[src/rtl/lsu_pkg.sv]
// lsu_pkg: funct3 codes, FSM state encoding and lane helpers for the load/store unit.
// LSU_MISALIGNED_EN adds the READ2/WRITE2 states for accesses that span two words.
package lsu_pkg;

  localparam logic [2:0] F3_B  = 3'b000;
  localparam logic [2:0] F3_H  = 3'b001;
  localparam logic [2:0] F3_W  = 3'b010;
  localparam logic [2:0] F3_BU = 3'b100;
  localparam logic [2:0] F3_HU = 3'b101;

`ifdef LSU_MISALIGNED_EN
  typedef enum logic [2:0] {IDLE, READ, WRITE, RESP, READ2, WRITE2} lsu_state_t;
`else
  typedef enum logic [1:0] {IDLE, READ, WRITE, RESP} lsu_state_t;
`endif

  function automatic logic [31:0] word_shift_dn(logic [31:0] w, logic [1:0] off);
    return w >> {off, 3'b000};
  endfunction

  // Mask of the bytes touched by a store of size f3 starting at byte offset off.
  function automatic logic [31:0] lane_mask(logic [2:0] f3, logic [1:0] off);
    logic [31:0] m;
    case (f3[1:0])
      2'b00:   m = 32'h0000_00FF;
      2'b01:   m = 32'h0000_FFFF;
      default: m = 32'hFFFF_FFFF;
    endcase
    return m << {off, 3'b000};
  endfunction

  function automatic logic is_legal(logic we, logic [2:0] f3);
    if (we) return f3 inside {F3_B, F3_H, F3_W};
    return f3 inside {F3_B, F3_H, F3_W, F3_BU, F3_HU};
  endfunction

  function automatic logic is_aligned(logic [2:0] f3, logic [1:0] off);
    case (f3[1:0])
      2'b01:   return !off[0];
      2'b10:   return off == 2'b00;
      default: return 1'b1;
    endcase
  endfunction

endpackage

[src/rtl/lsu_if.sv]
// lsu_if: core request/response handshake plus the word-wide data memory port.
// master = core and memory side, slave = load_store_unit.
interface lsu_if #(
  parameter int ADDR_W = 32,
  parameter int DATA_W = 32
);
  logic              req_valid;
  logic              req_ready;
  logic              req_we;
  logic [2:0]        req_funct3;
  logic [ADDR_W-1:0] req_addr;
  logic [DATA_W-1:0] req_wdata;
  logic              rsp_valid;
  logic [DATA_W-1:0] rsp_rdata;
  logic              rsp_fault;
  logic [ADDR_W-1:0] mem_address;
  logic [DATA_W-1:0] mem_data_out;
  logic [DATA_W-1:0] mem_data_in;
  logic              mem_we;

  modport master (
    output req_valid, req_we, req_funct3, req_addr, req_wdata, mem_data_in,
    input  req_ready, rsp_valid, rsp_rdata, rsp_fault, mem_address, mem_data_out, mem_we
  );

  modport slave (
    input  req_valid, req_we, req_funct3, req_addr, req_wdata, mem_data_in,
    output req_ready, rsp_valid, rsp_rdata, rsp_fault, mem_address, mem_data_out, mem_we
  );
endinterface

[src/rtl/lsu_align.sv]
// lsu_align: byte-lane extract/extend for loads and lane merge for sub-word stores.
// Latency: purely combinational. Backpressure: none, no state.
module lsu_align
  import lsu_pkg::*;
(
  input  logic [31:0] ld_word,
  input  logic [1:0]  ld_off,
  input  logic [2:0]  ld_funct3,
  output logic [31:0] ld_data,
  input  logic [31:0] st_old,
  input  logic [31:0] st_wdata,
  input  logic [1:0]  st_off,
  input  logic [2:0]  st_funct3,
  output logic [31:0] st_word
);
  logic [31:0] ld_shift;
  logic [31:0] st_mask;
  logic [31:0] st_data;

  always_comb begin
    ld_shift = word_shift_dn(ld_word, ld_off);
    case (ld_funct3)
      F3_B:    ld_data = {{24{ld_shift[7]}}, ld_shift[7:0]};
      F3_H:    ld_data = {{16{ld_shift[15]}}, ld_shift[15:0]};
      F3_BU:   ld_data = {24'h0, ld_shift[7:0]};
      F3_HU:   ld_data = {16'h0, ld_shift[15:0]};
      default: ld_data = ld_shift;
    endcase
  end

  assign st_mask = lane_mask(st_funct3, st_off);
  assign st_data = st_wdata << {st_off, 3'b000};
  assign st_word = (st_old & ~st_mask) | (st_data & st_mask);
endmodule

[src/rtl/load_store_unit.sv]
// load_store_unit: RISC-V LB..SW to word memory; sub-word stores via read-modify-write.
// Latency: fault +1, load/SW +2, SB/SH +3 (LSU_MISALIGNED_EN: misaligned load +3, store +5).
// Backpressure: req_ready only in IDLE, one transaction in flight at a time.
module load_store_unit
  import lsu_pkg::*;
#(
  parameter int ADDR_W = 32,
  parameter int DATA_W = 32
) (
  input  logic clk,
  input  logic reset,
  lsu_if.slave bus
);
  lsu_state_t        state, state_nxt;
  logic [ADDR_W-1:0] addr_q;
  logic [2:0]        f3_q;
  logic              we_q;
  logic              fault_q;
  logic [DATA_W-1:0] wdata_q;
  logic [DATA_W-1:0] old_q;
  logic [DATA_W-1:0] rdata_q;
  logic              accept;
  logic              req_misal;
  logic              req_bad;
  logic [ADDR_W-1:0] word_addr;
  logic [DATA_W-1:0] ld_word;
  logic [1:0]        ld_off;
  logic [DATA_W-1:0] ld_data;
  logic [DATA_W-1:0] st_word;

  assign accept    = bus.req_valid && (state == IDLE);
  assign req_misal = !is_aligned(bus.req_funct3, bus.req_addr[1:0]);
  assign word_addr = {addr_q[ADDR_W-1:2], 2'b00};

`ifdef LSU_MISALIGNED_EN
  logic              misal_q;
  logic [DATA_W-1:0] old2_q;
  logic [ADDR_W-1:0] next_addr;
  logic [63:0]       pair_shift;
  logic [63:0]       mask64;
  logic [63:0]       data64;
  logic [63:0]       merged64;

  assign req_bad   = !is_legal(bus.req_we, bus.req_funct3);
  assign next_addr = word_addr + ADDR_W'(4);
  // Spanning accesses treat {word A+4, word A} as one 64-bit little-endian window.
  assign pair_shift = {bus.mem_data_in, old_q} >> {addr_q[1:0], 3'b000};
  assign mask64     = {32'h0, lane_mask(f3_q, 2'b00)} << {addr_q[1:0], 3'b000};
  assign data64     = {32'h0, wdata_q} << {addr_q[1:0], 3'b000};
  assign merged64   = ({old2_q, old_q} & ~mask64) | (data64 & mask64);
  assign ld_word    = (state == READ2) ? pair_shift[31:0] : bus.mem_data_in;
  assign ld_off     = (state == READ2) ? 2'b00 : addr_q[1:0];
`else
  assign req_bad = !is_legal(bus.req_we, bus.req_funct3) || req_misal;
  assign ld_word = bus.mem_data_in;
  assign ld_off  = addr_q[1:0];
`endif

  lsu_align u_align (
    .ld_word   (ld_word),
    .ld_off    (ld_off),
    .ld_funct3 (f3_q),
    .ld_data   (ld_data),
    .st_old    (old_q),
    .st_wdata  (wdata_q),
    .st_off    (addr_q[1:0]),
    .st_funct3 (f3_q),
    .st_word   (st_word)
  );

  always_comb begin
    state_nxt = state;
    case (state)
      IDLE: begin
        if (bus.req_valid) begin
          if (req_bad)                                                 state_nxt = RESP;
          else if (bus.req_we && bus.req_funct3 == F3_W && !req_misal) state_nxt = WRITE;
          else                                                         state_nxt = READ;
        end
      end
`ifdef LSU_MISALIGNED_EN
      READ:   state_nxt = misal_q ? READ2 : (we_q ? WRITE : RESP);
      READ2:  state_nxt = we_q ? WRITE : RESP;
      WRITE:  state_nxt = misal_q ? WRITE2 : RESP;
      WRITE2: state_nxt = RESP;
`else
      READ:   state_nxt = we_q ? WRITE : RESP;
      WRITE:  state_nxt = RESP;
`endif
      RESP:    state_nxt = IDLE;
      default: state_nxt = IDLE;
    endcase
  end

  always_comb begin
    bus.req_ready    = (state == IDLE);
    bus.rsp_valid    = (state == RESP);
    bus.rsp_rdata    = (state == RESP) ? rdata_q : '0;
    bus.rsp_fault    = (state == RESP) && fault_q;
    bus.mem_address  = '0;
    bus.mem_data_out = '0;
    bus.mem_we       = 1'b0;
    case (state)
      READ: bus.mem_address = word_addr;
      WRITE: begin
        bus.mem_address  = word_addr;
`ifdef LSU_MISALIGNED_EN
        bus.mem_data_out = misal_q ? merged64[31:0] : st_word;
`else
        bus.mem_data_out = st_word;
`endif
        bus.mem_we       = !reset;
      end
`ifdef LSU_MISALIGNED_EN
      READ2: bus.mem_address = next_addr;
      WRITE2: begin
        bus.mem_address  = next_addr;
        bus.mem_data_out = merged64[63:32];
        bus.mem_we       = !reset;
      end
`endif
      default: ;
    endcase
  end

  always_ff @(posedge clk) begin
    if (reset) begin
      state   <= IDLE;
      addr_q  <= '0;
      f3_q    <= '0;
      we_q    <= 1'b0;
      fault_q <= 1'b0;
      wdata_q <= '0;
      old_q   <= '0;
      rdata_q <= '0;
`ifdef LSU_MISALIGNED_EN
      misal_q <= 1'b0;
      old2_q  <= '0;
`endif
    end else begin
      state <= state_nxt;
      if (accept) begin
        addr_q  <= bus.req_addr;
        f3_q    <= bus.req_funct3;
        we_q    <= bus.req_we;
        wdata_q <= bus.req_wdata;
        fault_q <= req_bad;
        rdata_q <= '0;
`ifdef LSU_MISALIGNED_EN
        misal_q <= req_misal;
`endif
      end
      // A store's READ keeps the old word for the merge; a load's READ keeps the result.
      if (state == READ) begin
        old_q <= bus.mem_data_in;
        if (!we_q) rdata_q <= ld_data;
      end
`ifdef LSU_MISALIGNED_EN
      if (state == READ2) begin
        old2_q <= bus.mem_data_in;
        if (!we_q) rdata_q <= ld_data;
      end
`endif
    end
  end
endmodule

[src/flat_wrapper.sv]
// flat-port wrapper written by rule: the top's interface ports become plain ports
module load_store_unit_flat import lsu_pkg::*;
#(
  parameter int ADDR_W = 32,
  parameter int DATA_W = 32
)
  (clk, reset, bus_req_valid, bus_req_we, bus_req_funct3, bus_req_addr, bus_req_wdata, bus_mem_data_in, bus_req_ready, bus_rsp_valid, bus_rsp_rdata, bus_rsp_fault, bus_mem_address, bus_mem_data_out, bus_mem_we);
  lsu_if #(.ADDR_W(ADDR_W), .DATA_W(DATA_W)) bus_i ();
  input  logic clk;
  input  logic reset;
  input wire logic [$bits(bus_i.req_valid)-1:0] bus_req_valid;
  input wire logic [$bits(bus_i.req_we)-1:0] bus_req_we;
  input wire logic [$bits(bus_i.req_funct3)-1:0] bus_req_funct3;
  input wire logic [$bits(bus_i.req_addr)-1:0] bus_req_addr;
  input wire logic [$bits(bus_i.req_wdata)-1:0] bus_req_wdata;
  input wire logic [$bits(bus_i.mem_data_in)-1:0] bus_mem_data_in;
  output wire logic [$bits(bus_i.req_ready)-1:0] bus_req_ready;
  output wire logic [$bits(bus_i.rsp_valid)-1:0] bus_rsp_valid;
  output wire logic [$bits(bus_i.rsp_rdata)-1:0] bus_rsp_rdata;
  output wire logic [$bits(bus_i.rsp_fault)-1:0] bus_rsp_fault;
  output wire logic [$bits(bus_i.mem_address)-1:0] bus_mem_address;
  output wire logic [$bits(bus_i.mem_data_out)-1:0] bus_mem_data_out;
  output wire logic [$bits(bus_i.mem_we)-1:0] bus_mem_we;
  assign bus_i.req_valid = bus_req_valid;
  assign bus_i.req_we = bus_req_we;
  assign bus_i.req_funct3 = bus_req_funct3;
  assign bus_i.req_addr = bus_req_addr;
  assign bus_i.req_wdata = bus_req_wdata;
  assign bus_i.mem_data_in = bus_mem_data_in;
  assign bus_req_ready = bus_i.req_ready;
  assign bus_rsp_valid = bus_i.rsp_valid;
  assign bus_rsp_rdata = bus_i.rsp_rdata;
  assign bus_rsp_fault = bus_i.rsp_fault;
  assign bus_mem_address = bus_i.mem_address;
  assign bus_mem_data_out = bus_i.mem_data_out;
  assign bus_mem_we = bus_i.mem_we;
  load_store_unit #(.ADDR_W(ADDR_W), .DATA_W(DATA_W)) u_core (.clk(clk), .reset(reset), .bus(bus_i));
endmodule
[config.mk]
export PLATFORM = ihp-sg13g2
export DESIGN_NAME = load_store_unit_flat
export DESIGN_NICKNAME = d
export VERILOG_FILES = /design/src/rtl/lsu_pkg.sv /design/src/rtl/lsu_if.sv /design/src/rtl/lsu_align.sv /design/src/rtl/load_store_unit.sv /design/src/flat_wrapper.sv
export SDC_FILE = /design/constraint.sdc
export NUM_CORES = 1
export LEC_CHECK = 0
export ABC_AREA = 1
export BUFFER_PORTS_ARGS = -buffer_cell sg13g2_buf_2
export CELL_PAD_IN_SITES_DETAIL_PLACEMENT = 0
export CELL_PAD_IN_SITES_GLOBAL_PLACEMENT = 2
export CORE_UTILIZATION = 36
export CTS_CLUSTER_DIAMETER = 60
export DETAILED_ROUTE_END_ITERATION = 10
export GPL_ROUTABILITY_DRIVEN = 1
export PLACE_DENSITY = 0.95
export SETUP_SLACK_MARGIN = 0.02
export SLEW_MARGIN = 20
export SYNTH_ARGS = -nofsm -noshare
export SYNTH_HDL_FRONTEND = slang
export SYNTH_HIERARCHICAL = 1
export SYNTH_SLANG_ARGS = --single-unit
[constraint.sdc]
create_clock -name clk -period 2.7 [get_ports clk]
set_input_delay 0.54 -clock clk [delete_from_list [all_inputs] [get_ports clk]]
set_output_delay 0.54 -clock clk [all_outputs]
set_load 0.02 [all_outputs]
* Word-level counts from Yosys, hierarchy flattened
Index checks and enable logic that the tools add are counted.
Word-level totals: input port bits 103, output and inout bits 100, word-level logic and storage cells 64, register bits 135
Operators by class: reduce and logical (&&, ||, !) cells 17, shift-type cells 3, equal/unequal tests 14, multiplexer cells 18, bitwise logic cells 4
Operator list (number):
- $mux 32 | 6
- $pmux 32 s4 | 1
- $and 32x32->32 | 2
- $pmux 32 s2 | 1
- $shl 32x5->32 | 2
- $not 32->32 | 1
- $or 32x32->32 | 1
- $shr 32x5->32 | 1
- $eq 3x3->1 const B | 4
- $pmux 2 s4 | 1
- $eq 2x1->1 const B | 3
- $eq 2x2->1 const B | 3
- $eq 3x1->1 const B | 2
- $logic_not 2->1 | 3
- $logic_not 3->1 | 2
- $mux 2 | 3
- $mux 1 | 5
- $reduce_bool 5->1 | 1
- $logic_and 1x1->1 | 4
- $logic_not 1->1 | 4
- $eq 3x2->1 const B | 1
- $reduce_bool 3->1 | 1
- $ne 2x2->1 const B | 1
- $pmux 1 s2 | 1
- other kinds (2) | 2

* Longest topological paths before layout
Gate-level depths: netlist of the first run.
word-level depth 9, depth in mapped cells 9, mapped depth without buffers 7

* Modules after synthesis
Netlist of the first run, hierarchy kept.
By module, submodules not included:
- load_store_unit | sequential area each 6613.5 µm², cells each 727, times used 1, area an instance 11503.3 µm²
- lsu_align | sequential area each 0.0 µm², cells each 366, times used 1, area an instance 3178.6 µm²

* Least setup slack after synthesis of the first run
Ideal clock, no wire load.
kind flip-flop to output port, start register u_core.addr_q[1], end output port bus_mem_data_out[16], path buffers 3, required time 2.160 ns, cell stages (with the launch flop) 10, arrival 0.969 ns, slack 1.191 ns, cell sequence dfrbpq_1 > buf_8 > nor2_2 > o21ai_1 > buf_4 > o21ai_1 > buf_4 > nand2_2 > nand2_1 > nor2b_1
On the way: longest elaborated chain between the ends 5, elaborated cells between the ends (all ways) 7, classes of those cells 2 x shift; 1 x mux; 4 x bitwise
Ends and longest elaborated chain:
- start: declaration | line load_store_unit.sv:15 | logic [ADDR_W-1:0] addr_q;
- start signal: assignment | line load_store_unit.sv:143 | addr_q <= bus.req_addr;
- $shl 32x5->32 | line lsu_pkg.sv:29 | return m << {off, 3'b000};
- $not 32->32 | line lsu_align.sv:33 | assign st_word = (st_old & ~st_mask) | (st_data & st_mask);
- $and 32x32->32 | line lsu_align.sv:33
- $or 32x32->32 * | line lsu_align.sv:33
- named net u_core.st_word[16] | line load_store_unit.sv:29 | logic [DATA_W-1:0] st_word;
- $mux 32 * | line load_store_unit.sv:103 | case (state)
- end: declaration | line flat_wrapper.sv:22 | output wire logic [$bits(bus_i.mem_data_out)-1:0] bus_mem_data_out;
The timed path passes the listed nets; every way through them passes the cells marked *.

* Final worst setup path of the first run
start register u_core.addr_q[0], end output port bus_mem_data_out[26]
Same word-level chain as after synthesis.

==> results of run 1 <==
flip-flops by register name, indices dropped and copies added, names as in the netlist:
signal / flops
u_core/old_q: 32
u_core/f3_q: 3
u_core/state: 2
u_core/rdata_q: 32
u_core/addr_q: 32
u_core/we_q: 1
u_core/fault_q: 1
u_core/wdata_q: 32
cell type report:
class | instances | area, µm²
timing repair buffer | 320 | 2690
tie | 137 | 994
clock buffer | 49 | 1500
fill | 2586 | 21500
multi-input combinational | 721 | 6270
clock inverter | 7 | 38.1
inverter | 145 | 816
sequential | 135 | 6610
cells by family (layout without fill, tap and decap cells):
logic type | count (synthesis) | count (layout) | synth area share
xor+xnor | 2 | 2 | 0.00198
compound gates | 336 | 336 | 0.210
simple gates | 383 | 383 | 0.214
other cells | 2 | 137 | 0.000989
flops | 135 | 135 | 0.450
buf+inv | 235 | 521 | 0.122
Yosys cell counts:
cell type,n,share of area
inv_2,5,0.0025
a22oi_1,7,0.0052
and2_1,11,0.0068
buf_2,41,0.025
tielo,1,0.00049
dfrbpq_1,135,0.45
buf_1,24,0.012
nor2b_2,1,0.00087
nand2_1,93,0.046
nor2b_1,68,0.042
xor2_1,1,0.00099
a21oi_1,180,0.11
a21o_1,8,0.0069
buf_8,7,0.011
inv_4,1,0.00074
inv_1,138,0.051
nor2_2,3,0.0022
nor2_1,103,0.051
nand2b_1,9,0.0056
inv_8,1,0.0012
buf_4,18,0.018
nor3_1,40,0.025
nand2_2,10,0.0074
tiehi,1,0.00049
nand3_1,45,0.028
o21ai_1,141,0.087
xnor2_1,1,0.00099
worst paths after layout:
kind              depth (start not counted)                   end  slack [ns]
hold reg to reg                           2     u_core/addr_q[27]        0.29
setup reg to reg                         12    u_core/rdata_q[25]        0.79
setup / recovery                         10  bus_mem_data_out[26]        0.28
hold / removal                            2     u_core/addr_q[27]        0.29
worst max-delay path: stages (launching register included):
cell and delay (ns):
dfrbpq_1 0.23, buf_1 0.18, buf_1 0.19, buf_1 0.19, buf_1 0.19, nand2_1 0.10
a21oi_1 0.10, o21ai_1 0.08, nand2_1 0.05, nor2b_1 0.10, buf_2 0.11
where the power goes:
group,switching (mW),internal (mW),total [mW]
combinational,0.807,0.474,1.28
sequential,0.115,3.08,3.20
clock,0.752,1.76,2.51
total,1.67,5.32,6.99
layer usage:
layer / share of wire / up-vias
Metal5: 0.00010 / -
Metal4: 0.036 / 2
Metal3: 0.44 / 192
Metal2: 0.53 / 3626
Metal1: - / 4327
==> summary.md, run 1 <==
| Metric | Value |
|---|---|
| Clock Latency Late Sink | 0.37 ns |
| Final Wtd Congestion | 0.548 |
| Vias in the first global route | 8609 |
| CTS root buf | buf_8 |
| DP Worst Slack | 0.678 ns |
| Share of cells above drive strength 1 | 0.178 |
| Final hold vios | 0 |
| Global route hottest layer | Metal2 |
| P&R area growth vs syn | 28.8% |
| Syn Area/Cell | 13.4 µm² |
| Crit end category | primary output |
| Critical path required time | 2.16 ns |
| Commonest non-fill, non-tap cell in the layout | buf_2 |
| H-tree depth | 5 |
| Max Freq | 413 MHz |
| Total CTS buffers | 49 |
| Routed Antenna Nets | 0 |
| Fin worst setup slack | 0.277 ns |
| Commonest non-fill, non-tap cells in the layout | buf_2, a21oi_1, inv_1 |
| Hpwl dp | 31.9 mm |
| Via density | 5.38 |
| Port bufs | 200 |
| DR WL/cell | 25.4 µm |
| Max_slew headroom | 0.726 |
| Crit path max fanout | 8 |
| Failing checks | fanout limit |
| # diodes | 0 |
| Grt total ovfl | 0 |
| Critical path origin | u_core/addr_q[0] |
| CTS tree | done |
| Hold Path Origin | u_core/addr_q[27] |
| PostCTS Resize Cnt | 0 |
| Sequential area share after synthesis | 0.450 |
| Worst hold path class | reg -> reg |
| Clock Sinks | 135 |
| GR Util Metal3 | 0.141 |
| CTS clock-pin slew for the worst setup and hold paths | 0.02 ns |
| Total Wirelength | 38.4 mm |
| Fin nets | 1612 |
| Final setup viols | 0 |
| Post-layout min period | 2.42 ns |
| Setup Buffers After CTS | 0 |
| CP startpoint kind | register |
| Max-fanout violation count | 1 |
| Initial drt markers | 378 |
| Final Skew | 0.00779 ns |
| Cell area after layout | 18900 µm² |
| Final TNS setup | 0 ns |
| DIE AREA | 56100 µm² |
| Die width | 237 µm |
| Synth unique cells | 27 |
| Rows | 53 |
| PwrDens | 370 nW/µm² |
| Worst slew pin tran | 0.688 ns |
| Hold WS | 0.289 ns |
| Metal2 usage | 0.225 |
| Mapped Area | 14700 µm² |
| Slew Limit Fails | 0 |
| Starting density of the core | 0.364 |
| Detailed Routing Iterations Pass 1 | 4 |
| First-pass GRT wire length | 57.7 mm |
| RSZ-0062 raised after global routing | false |
| Final period util | 0.897 |
| Final core occ | 0.468 |
| Synth warn | 5 |
| Total power | 6.99 mW |
| Metal3 WL | 16.8 mm |
| Via count | 8147 |
| Core area | 40400 µm² |
| Peak supply drop | 4.47 mV |
| Placed Area | 17400 µm² |
| GRT Total Usage | 0.0900 |
| Leakage | 1420 nW |
| Initial antenna violation count | 0 |
| Largest net degree at the start of global routing | 17 |
| DIE HEIGHT | 237 µm |
| Clock Tree Buf Depth | 3 |
| Status | finished with violations |
| TAP cells | 0 |
| #FFs+latches synth | 135 |
| Layout Cells excl Fill | 1514 |
| IO Pins | 203 |
| Grt Metal4 use | 0.00147 |
| Cts hold-fix bufs | 0 |
| Dpl cells | 1458 |
| Synth Instances | 1093 |
| Reg2reg start | u_core/addr_q[0] |
| Metal2 Routed Length | 20.2 mm |
| Metal4 wire length | 1.39 mm |
| WS Path Type | reg -> out |
| DRC viols | 0 |
| Max cap viols | 0 |
| Arr. time, crit path | 1.88 ns |
Note: power is estimated with default switching activity, not from simulation.
==> run 2: changes to the inputs <==
--- a/config.mk
+++ b/config.mk
@@ -9,11 +9,11 @@
 export BUFFER_PORTS_ARGS = -buffer_cell sg13g2_buf_2
 export CELL_PAD_IN_SITES_DETAIL_PLACEMENT = 0
 export CELL_PAD_IN_SITES_GLOBAL_PLACEMENT = 2
-export CORE_UTILIZATION = 36
+export CORE_UTILIZATION = 34
 export CTS_CLUSTER_DIAMETER = 60
 export DETAILED_ROUTE_END_ITERATION = 10
 export GPL_ROUTABILITY_DRIVEN = 1
-export PLACE_DENSITY = 0.95
+export PLACE_DENSITY = 0.91
 export SETUP_SLACK_MARGIN = 0.02
 export SLEW_MARGIN = 20
 export SYNTH_ARGS = -nofsm -noshare
==> constraint.sdc (replaced) <==
create_clock -name clk -period 2.36 [get_ports clk]
set_input_delay 0.472 -clock clk [delete_from_list [all_inputs] [get_ports clk]]
set_output_delay 0.472 -clock clk [all_outputs]
set_load 0.02 [all_outputs]
==> run 2 against run 1 <==
  * Global-route usage is 0.24 points lower
  * The flow still finishes with violations (fanout limit)
  * Via count is 0.32% lower
  * Hold slack worse by 0.0058 ns
  * Die area is 5.0% higher
  * Non-clock buffer count is 4 higher
  * Clock power is 15% higher
  * Clock skew is 0.0026 ns higher
  * Final cell count is 0.26% higher
  * First-iteration DRC count is 6.6% lower
  * Largest cell class unchanged
  * Clock-buffer cell count stayed put
==> summary.md, run 2 (synthesized netlist as in run 1, its figures left out) <==
| Metric | Value |
|---|---|
| Status | finished with violations |
| Failing checks | fanout limit |
| Commonest non-fill, non-tap cell in the layout | buf_2 |
| Routed Antenna Nets | 0 (unchanged) |
| Initial drt markers | 353 (-6.6%) |
| Port bufs | 200 (unchanged) |
| # diodes | 0 (unchanged) |
| Grt Metal4 use | 0.00104 (-0.000435) |
| Hold EP | u_core/old_q[25] |
| Metal2 usage | 0.217 (-0.00830) |
| Fin nets | 1616 (+0.25%) |
| Leakage | 1540 nW (+8.6%) |
| Via density | 5.35 (-0.58%) |
| Final TNS setup | 0 ns (unchanged) |
| Via count | 8121 (-0.32%) |
| GR Util Metal3 | 0.140 (-0.00177) |
| Grt total ovfl | 0 (unchanged) |
| Combinational share of power | 0.183 (about the same) |
| Flop pwr share | 0.457 (about the same) |
| CTS root buf | buf_8 |
| Worst Path Buf+Inv | 5 (unchanged) |
| Reg2reg start | u_core/addr_q[0] |
| Slew Limit Fails | 0 (unchanged) |
| Starting density of the core | 0.347 (-0.0166) |
| Vias in the first global route | 8451 (-1.8%) |
| Initial antenna violation count | 0 (unchanged) |
| Max-fanout violation count | 1 (unchanged) |
| DIE HEIGHT | 243 µm (+2.5%) |
| Worst path cell trace | inv_8, buf_1, buf_1, buf_1, nor2_1, nor3_1, o21ai_1, nand2_1, nor2b_1, buf_2 |
| PostCTS Resize Cnt | 1 (+1) |
| Hold Path Origin | u_core/old_q[25] |
| Final Wtd Congestion | 0.552 (+0.69%) |
| P&R area growth vs syn | 29.2% |
| Total power | 8.01 mW (+15%) |
| Critical path required time | 1.89 ns (-0.27 ns) |
| R2r worst-path depth | 10 (-2) |
| Clock Tree Buf Depth | 3 (unchanged) |
| RSZ-0062 raised after global routing | false |
| Most frequent CP cell | buf_1 |
| IO Pins | 203 (unchanged) |
| First-pass GRT wire length | 58.3 mm (+1.0%) |
| Worst hold path class | reg -> reg |
| Commonest non-fill, non-tap cells in the layout | buf_2, a21oi_1, inv_1 |
| Worst slew pin tran | 0.368 ns (-0.320 ns) |
| PwrDens | 422 nW/µm² (+14%) |
| CTS tree | done |
| DIE AREA | 59000 µm² (+5.0%) |
| Levels on crit path | 10 (unchanged) |
| R2r endpoint | u_core/rdata_q[11] |
| P_int | 6.09 mW (+15%) |
| Setup Buffers After CTS | 0 (unchanged) |
| Crit end category | primary output |
| Post-layout min period | 2.17 ns |
| Sw frac | 0.239 (about the same) |
| Switching pwr | 1.91 mW (+14%) |
| Cell area after layout | 19000 µm² (+0.27%) |
| DRC viols | 0 (unchanged) |
| DR WL/cell | 25.5 µm (+0.33%) |
| Peak supply drop | 9.15 mV (+100%) |
| CP startpoint kind | register |
| Crit path max fanout | 8 (unchanged) |
| CP peak stage delay | 0.25 ns (+0.02 ns) |
| Worst path top cell family by delay | buffers and inverters |
| Area of the multi-input gates | 6270 µm² (unchanged) |
| Slowest CP cell | dfrbpq_1 |
| Core area | 42300 µm² (+4.8%) |
| Largest net degree at the start of global routing | 17 (unchanged) |
| Total Wirelength | 38.7 mm (+0.60%) |
| Global route hottest layer | Metal2 |
| Final hold vios | 0 (unchanged) |
| Clock Latency Late Sink | 0.37 ns (about the same) |
| GRT Total Usage | 0.0875 (-0.00244) |
| Filler cell count | 2713 (+4.9%) |
| WS Path Type | reg -> out |
| Hpwl dp | 32.1 mm (+0.36%) |
| Die width | 243 µm (+2.5%) |
| Max_slew headroom | 0.853 (+0.128) |
| Max cap viols | 0 (unchanged) |
| Final Skew | 0.0104 ns (+0.00262 ns) |
| Clock Sinks | 135 (unchanged) |
| Final period util | 0.918 |
| Cts hold-fix bufs | 0 (unchanged) |
| Max Freq | 462 MHz |
| Placed Area | 17400 µm² (+0.25%) |
| R2r setup slk | 0.63 ns (-0.16 ns) |
| Arr. time, crit path | 1.69 ns (-0.19 ns) |
| H-tree depth | 5 (unchanged) |
| Rows | 54 (+1.9%) |
| Share of cells above drive strength 1 | 0.184 (+0.00546) |
| Hold Path Depth | 2 (unchanged) |
| TAP cells | 0 (unchanged) |
| CTS clock-pin slew for the worst setup and hold paths | 0.02 ns (about the same) |
| Detailed Routing Iterations Pass 1 | 5 (+1) |
| Clock power share | 0.360 (about the same) |
| Final setup viols | 0 (unchanged) |
| Reg area | 6610 µm² (unchanged) |
| Total CTS buffers | 49 (unchanged) |
-- run 2: power groups by stage --
| stage | clock [mW] | combinational [mW] | sequential, mW |
|---|---|---|---|
| floorplan | 0 | 1.08 | 3.63 |
| global placement | 0 | 1.46 | 3.68 |
| detailed placement | 0 | 1.46 | 3.69 |
| CTS | 2.92 | 1.47 | 3.66 |
| global route | 3.04 | 1.67 | 3.69 |
| finish | 2.88 | 1.47 | 3.66 |
-- run 2: area by class of cell --
type / instances / area share
Tie cell: 137 / 0.0524
Clock inverter: 7 / 0.00201
Multi-Input combinational cell: 721 / 0.330
Sequential cell: 135 / 0.349
Inverter: 145 / 0.0430
Clock buffer: 49 / 0.0793
Timing Repair Buffer: 324 / 0.144
-- run 2: routing by layer --
metal,wire (µm),up-vias,share of wire
Metal3,17300,152,0.45
Metal5,5,-,0.00013
Metal1,-,4349,-
Metal2,20100,3618,0.52
Metal4,1260,2,0.032
-- run 2: worst max-delay path by stage --
stage	startpoint	endpoint
after floorplan	u_core/addr_q[1]	bus_mem_data_out[16]
after global routing	u_core/addr_q[0]	bus_mem_data_out[25]
after detailed placement	u_core/addr_q[0]	bus_mem_data_out[31]
after global placement	u_core/addr_q[0]	bus_mem_data_out[31]
after CTS	u_core/addr_q[0]	bus_mem_data_out[31]
final	u_core/addr_q[0]	bus_mem_data_out[26]
-- run 2: worst min-delay path: stages, from the launching register on --
cell and delay (ns):
dfrbpq_1 0.17, inv_1 0.03, a21oi_1 0.05
-- run 2: through the flow --
stage	hold slack (ns)	setup WS [ns]	std cells	util
floorplan	0.265	0.919	1228	-
detailed placement	0.280	0.417	1462	0.412
CTS	0.264	0.0553	1518	0.448
global route	0.268	0.0299	1518	0.448
finish	0.283	0.194	1518	0.448
global placement	0.277	0.454	1462	0.412
==> run 3: changes to the inputs <==
--- a/config.mk
+++ b/config.mk
@@ -5,15 +5,14 @@
 export SDC_FILE = /design/constraint.sdc
 export NUM_CORES = 1
 export LEC_CHECK = 0
-export ABC_AREA = 1
 export BUFFER_PORTS_ARGS = -buffer_cell sg13g2_buf_2
 export CELL_PAD_IN_SITES_DETAIL_PLACEMENT = 0
 export CELL_PAD_IN_SITES_GLOBAL_PLACEMENT = 2
-export CORE_UTILIZATION = 34
+export CORE_UTILIZATION = 35
 export CTS_CLUSTER_DIAMETER = 60
 export DETAILED_ROUTE_END_ITERATION = 10
 export GPL_ROUTABILITY_DRIVEN = 1
-export PLACE_DENSITY = 0.91
+export PLACE_DENSITY = 0.9
 export SETUP_SLACK_MARGIN = 0.02
 export SLEW_MARGIN = 20
 export SYNTH_ARGS = -nofsm -noshare
==> run 3 against run 2 <==
  * The flow still finishes with violations (fanout limit)
  * Via count decreased by 13%
  * Global-route usage decreased by 0.26 points
  * Critical path depth fell by 1
  * Power decreased by 11%
  * Maximum frequency rose by 0.66%
  * Register-to-register slack worse by 0.10 ns
  * Clock skew fell by 0.0040 ns
  * Die area decreased by 4.5%
  * Synthesized cell count fell by 15%
  * Final cell count decreased by 12%
  * First-iteration DRC count fell by 8.8%
  * Largest cell class unchanged
  * Highest routed layer unchanged
==> summary.md, run 3 <==
| Metric | Value |
|---|---|
| Status | finished with violations |
| Failing checks | fanout limit |
| Cts hold-fix bufs | 0 (unchanged) |
| Clock Latency Late Sink | 0.37 ns (about the same) |
| DIE HEIGHT | 237 µm (-2.3%) |
| CTS clock-pin slew for the worst setup and hold paths | 0.03 ns (about the same) |
| Post-layout min period | 2.15 ns (-0.0143 ns) |
| DP Worst Slack | 0.565 ns (+0.148 ns) |
| PostCTS Resize Cnt | 0 (-1) |
| Final setup viols | 0 (unchanged) |
| Synth unique cells | 27 (unchanged) |
| Port bufs | 200 (unchanged) |
| Reg2reg start | u_core/addr_q[0] |
| Sequential area share after synthesis | 0.462 (+0.0114) |
| Max Freq | 465 MHz (+0.66%) |
| Crit path max fanout | 6 (-2) |
| Commonest non-fill, non-tap cell in the layout | nand2_1 |
| First-pass GRT wire length | 53.8 mm (-7.6%) |
| Final core occ | 0.453 (+0.00474) |
| Worst path cell trace | buf_1, buf_1, buf_2, mux2_1, nand2_1, o21ai_1, mux2_1, and2_1, buf_2 |
| Crit end category | primary output |
| Commonest non-fill, non-tap cells in the layout | nand2_1, buf_2, dfrbpq_1, tiehi, a21oi_1 |
| TAP cells | 0 (unchanged) |
| Detailed Routing Iterations Pass 1 | 5 (unchanged) |
| Share of cells above drive strength 1 | 0.214 (+0.0300) |
| Initial antenna violation count | 0 (unchanged) |
| Hold Path Origin | bus_req_addr[5] |
| Via count | 7098 (-13%) |
| Area of the multi-input gates | 6500 µm² (+3.8%) |
| Synth area leader | dfrbpq_1 |
| Critical path required time | 1.89 ns (about the same) |
| WS Path Type | reg -> out |
| Fin worst setup slack | 0.209 ns (+0.0143 ns) |
| Vias in the first global route | 7753 (-8.3%) |
| H-tree depth | 5 (unchanged) |
| Filler cell count | 2558 (-5.7%) |
| Max_slew headroom | 0.851 (-0.00244) |
| Total Wirelength | 36.2 mm (-6.3%) |
| Metal2 Routed Length | 18.9 mm (-6.2%) |
| Grt total ovfl | 0 (unchanged) |
| Top FF cell, synth | dfrbpq_1 |
| PwrDens | 388 nW/µm² (-8.2%) |
| Top cell type's share of synthesized area | 0.462 (+0.0114) |
| Initial drt markers | 322 (-8.8%) |
| Core area | 40400 µm² (-4.6%) |
| Max cap viols | 0 (unchanged) |
| Most common cell in the netlist | nand2_1 |
| CP peak stage delay | 0.23 ns (-0.02 ns) |
| Final Wtd Congestion | 0.566 (+2.5%) |
| R2r setup slk | 0.53 ns (-0.10 ns) |
| GRT Total Usage | 0.0849 (-0.00256) |
| Most instantiated cells after synthesis | nand2_1, dfrbpq_1, a21oi_1, and2_1, mux2_1 |
| Synth warn | 5 (unchanged) |
| # diodes | 0 (unchanged) |
| Total CTS buffers | 49 (unchanged) |
| Worst slew pin tran | 0.374 ns (+0.00611 ns) |
| Syn Area/Cell | 15.5 µm² (+15%) |
| Hold Path Depth | 3 (+1) |
| DRC viols | 0 (unchanged) |
| Metal3 WL | 16.8 mm (-2.7%) |
| Reg area | 6610 µm² (unchanged) |
| Synth Instances | 926 (-15%) |
| Final TNS setup | 0 ns (unchanged) |
| Metal4 wire length | 521 µm (-59%) |
| Clock Sinks | 135 (unchanged) |
| Routed Antenna Nets | 0 (unchanged) |
| Starting density of the core | 0.355 (+0.00770) |
| Rows | 53 (-1.9%) |
| Hold EP | u_core/addr_q[5] |
| Largest net degree at the start of global routing | 17 (unchanged) |
| Worst path top cell family by delay | buffers and inverters |
| CTS root buf | buf_8 |
| Hold WS | 0.275 ns (-0.00798 ns) |
| R2r endpoint | u_core/rdata_q[22] |
| R2r worst-path depth | 8 (-2) |
| Clock Tree Buf Depth | 3 (unchanged) |
| Via density | 5.30 (-0.84%) |
| DR WL/cell | 27.1 µm (+6.3%) |
| CTS tree | done |
| Die width | 237 µm (-2.3%) |
| Slowest CP cell | dfrbpq_1 |
| #FFs+latches synth | 135 (unchanged) |
| Worst hold path class | in -> reg |
| IO Pins | 203 (unchanged) |
| Final hold vios | 0 (unchanged) |
| Setup Buffers After CTS | 0 (unchanged) |
| Hpwl dp | 30.0 mm (-6.3%) |
| Final period util | 0.912 (-0.00606) |
| Leakage | 1460 nW (-5.1%) |
| RSZ-0062 raised after global routing | false |
| Arr. time, crit path | 1.68 ns (about the same) |
| Fin nets | 1436 (-11%) |
| Max-fanout violation count | 1 (unchanged) |
| DIE AREA | 56300 µm² (-4.5%) |
| CP startpoint kind | register |
| P&R area growth vs syn | 27.7% |
| Area contributors post-synth | dfrbpq_1, nand2_1, a21oi_1 |
| Mapped Area | 14300 µm² (-2.5%) |
| Worst Path Buf+Inv | 4 (-1) |
| Final Skew | 0.00641 ns (-0.00399 ns) |
| Peak supply drop | 21.1 mV (+130%) |
| Slew Limit Fails | 0 (unchanged) |
run 3: logic make-up after synthesis:
| kind of cell | Yosys count | share of synthesized area |
|---|---|---|
| AO/OA/AOI/OAI | 218 | 0.148 |
| buffers and inverters | 94 | 0.0832 |
| flip-flops | 135 | 0.462 |
| multiplexers | 51 | 0.0646 |
| other | 2 | 0.00101 |
| AND/OR/NAND/NOR | 426 | 0.241 |
run 3: area by class of cell:
type	instances	area share
clock inverter	7	0.00208
clock buffer	49	0.0822
sequential	135	0.362
tie	137	0.0544
multi-input combinational	695	0.355
inverter	12	0.00357
timing repair buffer	303	0.141
run 3: power breakdown:
group	total, mW	internal (mW)	switching (mW)
clock	2.87	2.02	0.857
combinational	0.824	0.325	0.499
sequential	3.39	3.32	0.0756
run 3: tightest hold or removal path, cell delays in order:
cell and delay, ns:
buf_2 0.06, nand2_1 0.03, a21oi_1 0.05
run 3: worst max-delay path by stage:
stage / from / to / cells past startpoint
5_1_grt: u_core/addr_q[0] / bus_mem_data_out[26] / 9
3_5_place_dp: bus_mem_data_in[23] / u_core/rdata_q[22] / 8
4_1_cts: u_core/addr_q[0] / bus_mem_data_out[28] / 9
3_3_place_gp: bus_mem_data_in[23] / u_core/rdata_q[22] / 8
2_1_floorplan: u_core/addr_q[0] / bus_mem_data_out[22] / 7
6_report: u_core/addr_q[0] / bus_mem_data_out[26] / 9
run 3: through the flow:
step,instances,instance area (µm²),power (mW)
after floorplan,1061,15300,4.06
after global placement,1282,16700,4.23
after detailed placement,1282,16700,4.24
after CTS,1338,18300,7.13
after global routing,1338,18300,7.36
final,1338,18300,7.09
run 3: layer usage:
layer	up-vias	share of wire	global-route usage
Metal4	4	0.014	0
Metal5	-	0.00050	0
Metal2	3156	0.52	0.201
Metal3	80	0.46	0.144
Metal1	3858	-	-
